--- src/rtl/alu_share_arbiter_if.sv ---
`default_nettype none
// ============================================================================
// Module   : alu_share_arbiter_if
// Purpose  : Request/operand/result bundle between two requesters and the
//            shared-ALU arbiter.
// Revision : 1.0  initial release
// ============================================================================
interface alu_share_arbiter_if #(
    parameter int W = 16
);
    logic         req0;
    logic         req1;
    logic [1:0]   op0;
    logic [1:0]   op1;
    logic [W-1:0] a0;
    logic [W-1:0] b0;
    logic [W-1:0] a1;
    logic [W-1:0] b1;
    logic         gnt0;
    logic         gnt1;
    logic         done0;
    logic         done1;
    logic [W-1:0] result;
    logic [2:0]   status0;
    logic [2:0]   status1;
    logic         busy;

    // Requester side: drives requests and operands, observes handshakes
    modport master (
        output req0, req1, op0, op1, a0, b0, a1, b1,
        input  gnt0, gnt1, done0, done1, result, status0, status1, busy
    );

    // Arbiter side
    modport slave (
        input  req0, req1, op0, op1, a0, b0, a1, b1,
        output gnt0, gnt1, done0, done1, result, status0, status1, busy
    );
endinterface
`default_nettype wire

--- src/rtl/alu_share_arbiter.sv ---
`default_nettype none
// ============================================================================
// Module   : alu_share_arbiter
// Purpose  : Round-robin sharing of one W-bit ALU between two requesters.
//            IDLE -> EXEC -> RESP per transaction, registered grant/done
//            pulses, registered result, per-requester {N,V,Z} status that
//            only compare (op 01) operations update.
// Revision : 1.0  initial release
// ============================================================================
module alu_share_arbiter #(
    parameter int W = 16
) (
    input  logic               clk,
    input  logic               rst_n,
    alu_share_arbiter_if.slave bus
);

    typedef enum logic [1:0] {
        S_IDLE = 2'd0,
        S_EXEC = 2'd1,
        S_RESP = 2'd2
    } state_t;

    localparam logic [1:0] c_OP_ADD = 2'b00;
    localparam logic [1:0] c_OP_CMP = 2'b01;
    localparam logic [1:0] c_OP_AND = 2'b10;

    state_t       r_state;
    logic         r_owner;
    logic         r_last;
    logic [1:0]   r_op;
    logic [W-1:0] r_a;
    logic [W-1:0] r_b;
    logic         r_gnt0;
    logic         r_gnt1;
    logic         r_done0;
    logic         r_done1;
    logic [W-1:0] r_result;
    logic [2:0]   r_status0;
    logic [2:0]   r_status1;

    logic         w_win;
    logic [W-1:0] w_sum;
    logic [W-1:0] w_diff;
    logic [W-1:0] w_alu;
    logic         w_v;
    logic [2:0]   w_nvz;

    // Under contention the requester that was not served last wins;
    // otherwise whoever is requesting wins (1 = requester 1).
    assign w_win = (bus.req0 && bus.req1) ? ~r_last : bus.req1;

    assign w_sum  = r_a + r_b;
    assign w_diff = r_a - r_b;

    // Shared ALU on the captured operands; V is signed overflow for add/sub
    always_comb begin
        w_alu = ~r_b;
        w_v   = 1'b0;
        case (r_op)
            c_OP_ADD: begin
                w_alu = w_sum;
                w_v   = (r_a[W-1] == r_b[W-1]) && (w_sum[W-1] != r_a[W-1]);
            end
            c_OP_CMP: begin
                w_alu = w_diff;
                w_v   = (r_a[W-1] != r_b[W-1]) && (w_diff[W-1] != r_a[W-1]);
            end
            c_OP_AND: begin
                w_alu = r_a & r_b;
            end
            default: begin
                w_alu = ~r_b;
            end
        endcase
    end

    assign w_nvz = {w_alu[W-1], w_v, (w_alu == '0)};

    // Arbitration FSM with registered handshakes, result and status
    always_ff @(posedge clk or negedge rst_n) begin
        if (!rst_n) begin
            r_state   <= S_IDLE;
            r_owner   <= 1'b0;
            r_last    <= 1'b1;
            r_op      <= 2'b00;
            r_a       <= '0;
            r_b       <= '0;
            r_gnt0    <= 1'b0;
            r_gnt1    <= 1'b0;
            r_done0   <= 1'b0;
            r_done1   <= 1'b0;
            r_result  <= '0;
            r_status0 <= 3'b000;
            r_status1 <= 3'b000;
        end else begin
            r_gnt0  <= 1'b0;
            r_gnt1  <= 1'b0;
            r_done0 <= 1'b0;
            r_done1 <= 1'b0;
            case (r_state)
                S_IDLE: begin
                    if (bus.req0 || bus.req1) begin
                        r_owner <= w_win;
                        r_last  <= w_win;
                        r_op    <= w_win ? bus.op1 : bus.op0;
                        r_a     <= w_win ? bus.a1  : bus.a0;
                        r_b     <= w_win ? bus.b1  : bus.b0;
                        r_gnt0  <= ~w_win;
                        r_gnt1  <= w_win;
                        r_state <= S_EXEC;
                    end
                end
                S_EXEC: begin
                    r_result <= w_alu;
                    r_done0  <= ~r_owner;
                    r_done1  <= r_owner;
                    if (r_op == c_OP_CMP) begin
                        if (r_owner) begin
                            r_status1 <= w_nvz;
                        end else begin
                            r_status0 <= w_nvz;
                        end
                    end
                    r_state <= S_RESP;
                end
                S_RESP: begin
                    r_state <= S_IDLE;
                end
                default: begin
                    r_state <= S_IDLE;
                end
            endcase
        end
    end

    assign bus.gnt0    = r_gnt0;
    assign bus.gnt1    = r_gnt1;
    assign bus.done0   = r_done0;
    assign bus.done1   = r_done1;
    assign bus.result  = r_result;
    assign bus.status0 = r_status0;
    assign bus.status1 = r_status1;
    assign bus.busy    = (r_state != S_IDLE);

endmodule
`default_nettype wire

--- src/flat_wrapper.sv ---
// flat-port wrapper written by rule: the top's interface ports become plain ports
module alu_share_arbiter_flat 
#(
    parameter int W = 16
)
  (clk, rst_n, bus_req0, bus_req1, bus_op0, bus_op1, bus_a0, bus_b0, bus_a1, bus_b1, bus_gnt0, bus_gnt1, bus_done0, bus_done1, bus_result, bus_status0, bus_status1, bus_busy);
  alu_share_arbiter_if #(.W(W)) bus_i ();
  input  logic clk;
  input  logic rst_n;
  input wire logic [$bits(bus_i.req0)-1:0] bus_req0;
  input wire logic [$bits(bus_i.req1)-1:0] bus_req1;
  input wire logic [$bits(bus_i.op0)-1:0] bus_op0;
  input wire logic [$bits(bus_i.op1)-1:0] bus_op1;
  input wire logic [$bits(bus_i.a0)-1:0] bus_a0;
  input wire logic [$bits(bus_i.b0)-1:0] bus_b0;
  input wire logic [$bits(bus_i.a1)-1:0] bus_a1;
  input wire logic [$bits(bus_i.b1)-1:0] bus_b1;
  output wire logic [$bits(bus_i.gnt0)-1:0] bus_gnt0;
  output wire logic [$bits(bus_i.gnt1)-1:0] bus_gnt1;
  output wire logic [$bits(bus_i.done0)-1:0] bus_done0;
  output wire logic [$bits(bus_i.done1)-1:0] bus_done1;
  output wire logic [$bits(bus_i.result)-1:0] bus_result;
  output wire logic [$bits(bus_i.status0)-1:0] bus_status0;
  output wire logic [$bits(bus_i.status1)-1:0] bus_status1;
  output wire logic [$bits(bus_i.busy)-1:0] bus_busy;
  assign bus_i.req0 = bus_req0;
  assign bus_i.req1 = bus_req1;
  assign bus_i.op0 = bus_op0;
  assign bus_i.op1 = bus_op1;
  assign bus_i.a0 = bus_a0;
  assign bus_i.b0 = bus_b0;
  assign bus_i.a1 = bus_a1;
  assign bus_i.b1 = bus_b1;
  assign bus_gnt0 = bus_i.gnt0;
  assign bus_gnt1 = bus_i.gnt1;
  assign bus_done0 = bus_i.done0;
  assign bus_done1 = bus_i.done1;
  assign bus_result = bus_i.result;
  assign bus_status0 = bus_i.status0;
  assign bus_status1 = bus_i.status1;
  assign bus_busy = bus_i.busy;
  alu_share_arbiter #(.W(W)) u_core (.clk(clk), .rst_n(rst_n), .bus(bus_i));
endmodule
--- config.mk ---
export PLATFORM = ihp-sg13g2
export DESIGN_NAME = alu_share_arbiter_flat
export DESIGN_NICKNAME = d
export VERILOG_FILES = /design/src/rtl/alu_share_arbiter_if.sv /design/src/rtl/alu_share_arbiter.sv /design/src/flat_wrapper.sv
export SDC_FILE = /design/constraint.sdc
export NUM_CORES = 1
export LEC_CHECK = 0
export ABC_AREA = 0
export BUFFER_PORTS_ARGS = -buffer_cell sg13g2_buf_2
export CAP_MARGIN = 15
export CELL_PAD_IN_SITES_DETAIL_PLACEMENT = 1
export CELL_PAD_IN_SITES_GLOBAL_PLACEMENT = 2
export CORE_ASPECT_RATIO = 0.6
export CORE_MARGIN = 35
export CORE_UTILIZATION = 38
export DETAILED_ROUTE_END_ITERATION = 16
export GPL_TIMING_DRIVEN = 0
export PLACE_DENSITY_LB_ADDON = 0.1
export SYNTH_ARGS = -nofsm -noshare
export SYNTH_HDL_FRONTEND = slang
export SYNTH_SLANG_ARGS = --single-unit
--- constraint.sdc ---
create_clock -name clk -period 3.2 [get_ports clk]
set_clock_uncertainty 0.05 [all_clocks]
set_input_delay 0 -clock clk [delete_from_list [all_inputs] [get_ports clk]]
set_output_delay 0 -clock clk [all_outputs]
set_load 0.02 [all_outputs]
======== Yosys cells after proc, flatten, opt, wreduce, memory -nomap -nowiden ========
Index checks and enable logic that the tools add are counted.
Widths: inputs -> output; s select.
cells by class
  add/sub/neg operators ................... 2
  equality and inequality tests ........... 6
  multiplexer cells ....................... 13
  bitwise logic cells ..................... 5
  reduce and logical (&&, ||, !) cells .... 10
operator list
  kind                count
  $pmux 16 s3         1
  $mux 16             2
  $add 16x16->16      1
  $and 16x16->16      1
  $logic_not 16->1    1
  $not 16->16         1
  $sub 16x16->16      1
  $mux 1              7
  $reduce_and 3->1    2
  $eq 2x1->1 const B  2
  $logic_not 2->1     2
  $mux 2              2
  $pmux 2 s2          1
  $not 1->1           3
  $eq 2x2->1 const B  1
  $logic_and 1x1->1   2
  $ne 1x1->1          2
  $ne 2x1->1 const B  1
  $reduce_and 2->1    1
  $reduce_bool 2->1   1
  $logic_or 1x1->1    1
storage, ports and cells
  register bits after elaboration ......... 64
  input port bits ......................... 72
  output and inout bits ................... 27
  word-level logic and storage cells ...... 49

======== Longest topological paths before layout ========
Gate-level depths: netlist of the first run.
  word-level depth ........................ 5
  depth in mapped cells ................... 16
  depth with buffers taken out ............ 11

======== Worst setup path after synthesis of the first run ========
No wires, ideal clock.
  path kind ............................... reg-to-reg
  start point ............................. register u_core.r_a[2]
  end point ............................... register u_core.r_status1[0] (netlist: u_core.bus.status1[0])
  setup time .............................. 0.119 ns
  arrival time ............................ 1.938 ns
  required time ........................... 3.031 ns
  path slack .............................. 1.093 ns
  cell stages (with the launch flop) ...... 15
  buffers on the path ..................... 3
  cell sequence ........................... dfrbpq_1 buf_8 nor2b_2 a221oi_1 a221oi_1 buf_4 a22oi_1 buf_4 a221oi_1 a221oi_1 o21ai_1 xnor2_1 mux2_1 nor4_2 mux2_1
between the ends
  word-level cells in the longest chain between the ends .. 3
RTL lines
  what                                    line                      RTL
  from (decl)                             alu_share_arbiter.sv:32   logic [W-1:0] r_a;
  from (signal assigned)                  alu_share_arbiter.sv:107  r_a <= w_win ? bus.a1 : bus.a0;
  $sub 16x16->16 (tied with other cells)  alu_share_arbiter.sv:54   assign w_diff = r_a - r_b;
  $pmux 16 s3 *                           alu_share_arbiter.sv:60   case (r_op)
  $logic_not 16->1 *                      alu_share_arbiter.sv:78   assign w_nvz = {w_alu[W-1], w_v, (w_alu == '0)};
  to (signal assigned)                    alu_share_arbiter.sv:120  r_status1 <= w_nvz;
  to (decl)                               alu_share_arbiter.sv:40   logic [2:0] r_status1;
Every way passes the cells marked *; elsewhere a longest branch is shown, timed or not.
A chain may end at the register's enable or synchronous reset.

======== Final worst setup path of the first run ========
  start point ............................. register u_core.r_b[6]
  end point ............................... register u_core.r_status1[0] (netlist: u_core.bus.status1[0])
between the ends
  word-level cells in the longest chain between the ends .. 3
RTL lines
  what                                    line                      RTL
  from (decl)                             alu_share_arbiter.sv:33   logic [W-1:0] r_b;
  from (signal assigned)                  alu_share_arbiter.sv:108  r_b <= w_win ? bus.b1 : bus.b0;
  $sub 16x16->16 (tied with other cells)  alu_share_arbiter.sv:54
  $pmux 16 s3 *                           alu_share_arbiter.sv:60
  $logic_not 16->1 *                      alu_share_arbiter.sv:78
Marks and branches as above.

==> results of run 1 <==
-- stage by stage --
| stage | total power [µW] | util | hold WS, ns | std cells |
|---|---|---|---|---|
| global placement | 5054 | 0.4288 | 0.1432 | 805 |
| global route | 7082 | 0.5268 | 0.1626 | 948 |
| CTS | 6600 | 0.5268 | 0.1231 | 948 |
| detailed placement | 5339 | 0.4461 | 0.1490 | 861 |
| floorplan | 4093 | - | 0.04701 | 707 |
| finish | 6662 | 0.5268 | 0.1349 | 948 |
-- cell usage after synthesis (2+ instances only) --
| master | count | area (µm²) |
|---|---|---|
| nor4_1 | 11 | 119.8 |
| nor3_1 | 18 | 163.3 |
| or4_1 | 3 | 43.55 |
| a22oi_1 | 49 | 531.6 |
| nand2_1 | 84 | 609.6 |
| xnor2_1 | 18 | 261.3 |
| and4_1 | 2 | 29.03 |
| a21oi_1 | 42 | 381.0 |
| or3_1 | 3 | 38.10 |
| buf_4 | 10 | 145.2 |
| inv_1 | 41 | 223.2 |
| nor2_1 | 74 | 537.1 |
| buf_2 | 5 | 45.36 |
| nor2b_1 | 8 | 72.58 |
| and3_1 | 6 | 76.20 |
| nand3b_1 | 2 | 25.40 |
| buf_1 | 44 | 319.3 |
| nand4_1 | 9 | 97.98 |
| a221oi_1 | 19 | 275.8 |
| nand3_1 | 21 | 190.5 |
| a21o_1 | 20 | 254.0 |
| xor2_1 | 3 | 43.55 |
| nand2b_1 | 14 | 127.0 |
| o21ai_1 | 100 | 907.2 |
| mux2_1 | 15 | 272.2 |
| dfrbpq_1 | 64 | 3135 |
| and2_1 | 10 | 90.72 |
| or2_1 | 5 | 45.36 |
-- worst max-delay path by stage --
stage	startpoint	end	slack, ns
2_1_floorplan	u_core.r_a[2]	u_core.bus.status1[0]	1.09
3_3_place_gp	u_core.r_b[3]	u_core.bus.status1[0]	0.67
3_5_place_dp	u_core.r_a[2]	u_core.bus.status1[0]	0.45
4_1_cts	u_core.r_a[2]	u_core.bus.status1[0]	0.43
5_1_grt	u_core.r_b[6]	u_core.bus.status1[0]	0.23
6_report	u_core.r_b[6]	u_core.bus.status1[0]	0.33
-- registers in the layout, indices dropped and copies added, names as in the netlist --
signal	count
u_core.r_a	16
u_core.r_b	16
u_core.r_last	1
u_core.r_owner	1
u_core.bus.gnt1	1
u_core.bus.done1	1
u_core.bus.done0	1
u_core.bus.status0	3
u_core.r_state	2
u_core.r_op	2
u_core.bus.status1	3
u_core.bus.result	16
u_core.bus.gnt0	1
-- per-layer routing --
metal / track usage / wire, µm / vias to the layer above
Metal3: 0.1599 / 17420 / 199
Metal5: 0 / 86 / -
Metal4: 0.002390 / 1236 / 7
Metal2: 0.1861 / 15410 / 2955
Metal1: - / - / 3038
-- power by group through the flow --
stage	Sequential (µW)	Combinational (µW)	Clock (µW)
after floorplan	1760	2330	0
after global placement	1720	3340	0
after detailed placement	1730	3610	0
after CTS	1720	3810	1070
after global routing	1750	4230	1110
final	1720	3880	1060
-- cell families (layout without fill, tap and decap cells) --
logic type	count (synthesis)	in the layout	share of synthesized area
and+or+nand+nor	273	273	0.2526
DFF	64	64	0.3420
AOI/OAI and AO/OA	231	231	0.2579
muxes	15	15	0.02969
buffers and inverters	103	344	0.08452
xor gates and xnor gates	21	21	0.03325
-- worst max-delay path: cells and delay by family (launching register included) --
family / cells / cell delay [ns]
AND/OR/NAND/NOR: 3 / 0.67
XOR/XNOR: 1 / 0.13
AO/OA/AOI/OAI: 4 / 0.91
buffers and inverters: 3 / 0.40
multiplexers: 2 / 0.39
flip-flops: 1 / 0.20
-- repair_timing --
| action | in CTS | in global routing |
|---|---|---|
| resized for setup | 0 | 0 |
| endpoints found under the hold margin | 36 | 0 |
| hold buffers | 70 | 0 |
-- cell type report --
cell class | count | area, µm² | share of cell area
flip-flops and latches | 64 | 3135 | 0.2537
multi-input cells | 540 | 5258 | 0.4255
clock buffers | 17 | 749.3 | 0.06065
plain buffers | 60 | 533.4 | 0.04317
repair buffers | 224 | 2439 | 0.1974
inverters | 43 | 241.3 | 0.01953
==> results.sh, run 1 <==
export IMPL_syn_area_um2=9168
export IMPL_critPathRequiredTime_ns=3.33
export IMPL_clk_pin_slew_ns=0.03
export IMPL_fin_ws_ns=0.3254
export IMPL_synth_nets=779
export IMPL_drv_fanout=1
export IMPL_dieWidth_um=270.5
export IMPL_post_place_ws_ns=0.4460
export IMPL_vdd_drop_max_mv=7.530
export IMPL_fp_coreArea_um2=23450
export IMPL_dominantRegCellSynth="dfrbpq_1"
export IMPL_period_needed_ns=2.875
export IMPL_finalSetupTns_ns=0
export IMPL_cap_violations=0
export IMPL_syn_avg_cell_area_um2=12.97
export IMPL_r2r_end="u_core.bus.status1[0]"
export IMPL_grt_pass1_vias=6636
export IMPL_max_freq_mhz=347.9
export IMPL_numCtsBuffers=17
export IMPL_track_usage=0.08652
export IMPL_drt_total_wl_mm=34.15
export IMPL_first_iter_violations=270
export IMPL_cp_start_kind="register"
export IMPL_yosys_warnings=1
export IMPL_drt_antenna_violating_nets=0
export IMPL_place_hpwl_mm=27.55
export IMPL_r2r_start="u_core.r_b[6]"
export IMPL_final_hold_viol_count=0
export IMPL_cts_sinks=64
export IMPL_io_pins=99
export IMPL_hp_class="in -> reg"
export IMPL_powerDensity_nw_per_um2=539.1
export IMPL_place_gp_congestion=0.5474
export IMPL_dr_pass1_iters=5
export IMPL_ys_types=35
export IMPL_nFillCells=1695
export IMPL_port_buffers=98
export IMPL_ys_ff_latch=64
export IMPL_cts_tree="built"
export IMPL_drc=0
export IMPL_antenna_found_initial=0
export IMPL_cts_setup_buffers=0
export IMPL_cp_max_fo=8
export IMPL_die_h_um=190.3
export IMPL_syn_inst=707
export IMPL_row_count=31
export IMPL_crit_type="reg -> reg"
export IMPL_slowest_delay_ns=0.37
export IMPL_static_leakage_power_uw=0.6818
export IMPL_final_period_utilization=0.8983
export IMPL_dpl_cell_area_um2=10460
export IMPL_violations="fanout limit"
export IMPL_hp_start="bus_req1"
export IMPL_via_per_inst=6.539
export IMPL_grt_max_degree=17
export IMPL_cts_buffer_depth=2
export IMPL_outcome="finished, violations left"
export IMPL_overflow=0
export IMPL_wl_per_cell_um=36.03
export IMPL_switching_share=0.4274
export IMPL_final_cell_mix="buf_2 (103), buf_1 (100), o21ai_1 (100), nand2_1 (84), nor2_1 (74)"
export IMPL_rsz0062_at_grt="no"
export IMPL_path_cells="buf_4, buf_1, nor2_1, nor4_1, a22oi_1, buf_4, a221oi_1, a221oi_1, o21ai_1, xnor2_1, mux2_1, nor4_2, mux2_1"
export IMPL_hold_depth=4
export IMPL_finalSetupViolations=0
export IMPL_antennaDiodeCount=0
export IMPL_max_slew_worst_pin_slew_ns=0.5150
export IMPL_grt_pass1_wl_mm=50.04
export IMPL_areaGrowthSynthToFinish_pct=34.77
export IMPL_finalMaxSlewViolations=0
export IMPL_cts_root_buffer="buf_8"
export IMPL_p_switching_uw=2847
export IMPL_p_int_uw=3814
export IMPL_slew_headroom=0.7946
export IMPL_nets=1022
export IMPL_taps=0
export IMPL_vias=6199
export IMPL_end_kind="register"
export IMPL_layout_commonest_cell="buf_2"
export IMPL_hold_end="u_core.r_a[7]"
export IMPL_rrSetupSlack_ns=0.33
export IMPL_crit_arrival_ns=3.00
export IMPL_start_util=0.3909
export IMPL_postLayoutCellArea_um2=12360
export IMPL_r2r_cells=13
export IMPL_p_comb_frac=0.582
export IMPL_insertion_delay_ns=0.30
export IMPL_h_tree_depth=4
export IMPL_design_die_area_um2=51490
export IMPL_ys_seq_area_frac=0.3420
export IMPL_pwr_share_seq=0.258
export IMPL_power_share_clock=0.160
export IMPL_cp_slowest_cell="nor4_1"
export IMPL_drive_above_1_share=0.1445
Note: power is estimated with default switching activity, not from simulation.
==> run 2, diff against run 1 <==
Settings changed: CELL_PAD_IN_SITES_DETAIL_PLACEMENT 1 to not set, CELL_PAD_IN_SITES_GLOBAL_PLACEMENT 2 to not set, CORE_UTILIZATION 38 to 58, PLACE_DENSITY set to 0.83, PLACE_DENSITY_LB_ADDON 0.1 to not set.
==> results.sh, run 2 (same netlist as run 1, synthesis figures left out) <==
export IMPL_nFillCells=629
export IMPL_port_buffers=98
export IMPL_postLayoutCellArea_um2=12360
export IMPL_vdd_drop_max_mv=12.38
export IMPL_cts_sinks=64
export IMPL_overflow=0
export IMPL_first_iter_violations=619
export IMPL_track_usage=0.1024
export IMPL_max_freq_mhz=357.1
export IMPL_max_slew_worst_pin_slew_ns=0.5098
export IMPL_end_kind="register"
export IMPL_dieWidth_um=232.3
export IMPL_critPathRequiredTime_ns=3.33
export IMPL_layout_commonest_cell="buf_2"
export IMPL_grt_use_metal3=0.1711
export IMPL_drive_above_1_share=0.1445
export IMPL_r2r_end="u_core.bus.status1[0]"
export IMPL_insertion_delay_ns=0.30
export IMPL_cts_tree="built"
export IMPL_r2r_start="u_core.r_a[5]"
export IMPL_hp_class="in -> async"
export IMPL_grt_busiest_layer="Metal2"
export IMPL_numCtsBuffers=17
export IMPL_final_hold_viol_count=0
export IMPL_drt_total_wl_mm=31.12
export IMPL_use_metal4=0.008508
export IMPL_drt_antenna_violating_nets=0
export IMPL_cts_setup_buffers=0
export IMPL_finalSetupTns_ns=0
export IMPL_cp_start_kind="register"
export IMPL_row_count=25
export IMPL_metal2_usage=0.2337
export IMPL_cts_buffer_depth=2
export IMPL_grt_pass1_vias=6288
export IMPL_slew_headroom=0.7967
export IMPL_areaGrowthSynthToFinish_pct=34.77
export IMPL_holdWs_ns=0.05891
export IMPL_place_hpwl_mm=23.60
export IMPL_fp_coreArea_um2=15330
export IMPL_powerDensity_nw_per_um2=533.8
export IMPL_drv_fanout=1
export IMPL_cts_root_buffer="buf_8"
export IMPL_wl_metal3_mm=14.36
export IMPL_nets=1022
export IMPL_antenna_found_initial=0
export IMPL_grt_pass1_wl_mm=45.47
export IMPL_start_util=0.5980
export IMPL_via_per_inst=7.042
export IMPL_dp_cells=861
export IMPL_static_leakage_power_uw=0.2917
export IMPL_finalMaxSlewViolations=0
export IMPL_outcome="finished, violations left"
export IMPL_taps=0
export IMPL_grt_max_degree=17
export IMPL_wl_metal4_mm=2.994
export IMPL_wl_per_cell_um=32.83
export IMPL_clk_pin_slew_ns=0.03
export IMPL_io_pins=99
export IMPL_dr_pass1_iters=5
export IMPL_final_period_utilization=0.8751
export IMPL_rrSetupSlack_ns=0.40
export IMPL_period_needed_ns=2.800
export IMPL_crit_type="reg -> reg"
export IMPL_cap_violations=0
export IMPL_design_die_area_um2=38890
export IMPL_h_tree_depth=4
export IMPL_finalSetupViolations=0
export IMPL_rsz0062_at_grt="no"
export IMPL_place_gp_congestion=0.5658
export IMPL_cp_max_fo=8
export IMPL_wl_metal2_mm=13.37
export IMPL_vias=6676
export IMPL_dpl_cell_area_um2=10460
export IMPL_crit_arrival_ns=2.93
export IMPL_instances_no_fill=948
export IMPL_violations="fanout limit"
export IMPL_antennaDiodeCount=0
export IMPL_die_h_um=167.4
export IMPL_r2r_cells=13
export IMPL_drc=0
export IMPL_final_cell_mix="buf_2 (103), buf_1 (100), o21ai_1 (100), nand2_1 (84), nor2_1 (74)"
-- run 2: final cells by class --
| class | count | area (µm²) | share of cell area |
|---|---|---|---|
| plain buffers | 60 | 533.4 | 0.04317 |
| clock buffers | 17 | 749.3 | 0.06065 |
| inverters | 43 | 241.3 | 0.01953 |
| multi-input cells | 540 | 5258 | 0.4255 |
| flip-flops and latches | 64 | 3135 | 0.2537 |
| repair buffers | 224 | 2439 | 0.1974 |
-- run 2: worst max path at each step --
stage | slack, ns | cells past startpoint | start | end
after CTS | 0.56 | 15 | u_core.r_a[2] | u_core.bus.status1[0]
after detailed placement | 0.56 | 15 | u_core.r_a[2] | u_core.bus.status0[0]
after floorplan | 1.09 | 14 | u_core.r_a[2] | u_core.bus.status1[0]
after global routing | 0.35 | 15 | u_core.r_a[2] | u_core.bus.status1[0]
final | 0.40 | 13 | u_core.r_a[5] | u_core.bus.status1[0]
after global placement | 0.79 | 14 | u_core.r_a[2] | u_core.bus.status1[0]
-- run 2: per-stage QoR --
| stage | utilization | total power [µW] | worst slack [ns] |
|---|---|---|---|
| 6_report | 0.8059 | 6596 | 0.3997 |
| 5_1_grt | 0.8059 | 6887 | 0.3506 |
| 4_1_cts | 0.8059 | 6411 | 0.5582 |
| 3_5_place_dp | 0.6825 | 5176 | 0.5627 |
| 3_3_place_gp | 0.6560 | 4889 | 0.7892 |
| 2_1_floorplan | - | 4093 | 1.093 |
-- run 2: metal layers --
| metal | up-vias | part of all wire |
|---|---|---|
| Metal2 | 3100 | 0.43 |
| Metal3 | 516 | 0.46 |
| Metal1 | 3025 | - |
| Metal4 | 35 | 0.096 |
| Metal5 | - | 0.013 |
-- run 2: timing repair --
action                                 CTS  global route
endpoints found under the hold margin   36             0
resized for setup                        0             0
hold buffers                            70             0
-- run 2: where the power goes --
group	internal [µW]	switching (µW)
combinational	1470	2370
clock	747	288
sequential	1600	124
total	3810	2780
-- run 2: worst max-delay path: stages (launching register included) --
cell and delay, ns:
dfrbpq_1 0.18, buf_4 0.09, buf_1 0.17, xor2_1 0.15
nor4_1 0.36, a22oi_1 0.19, buf_4 0.14, a221oi_1 0.31
a221oi_1 0.20, o21ai_1 0.18, xnor2_1 0.13, mux2_1 0.23
nor4_2 0.18, mux2_1 0.14
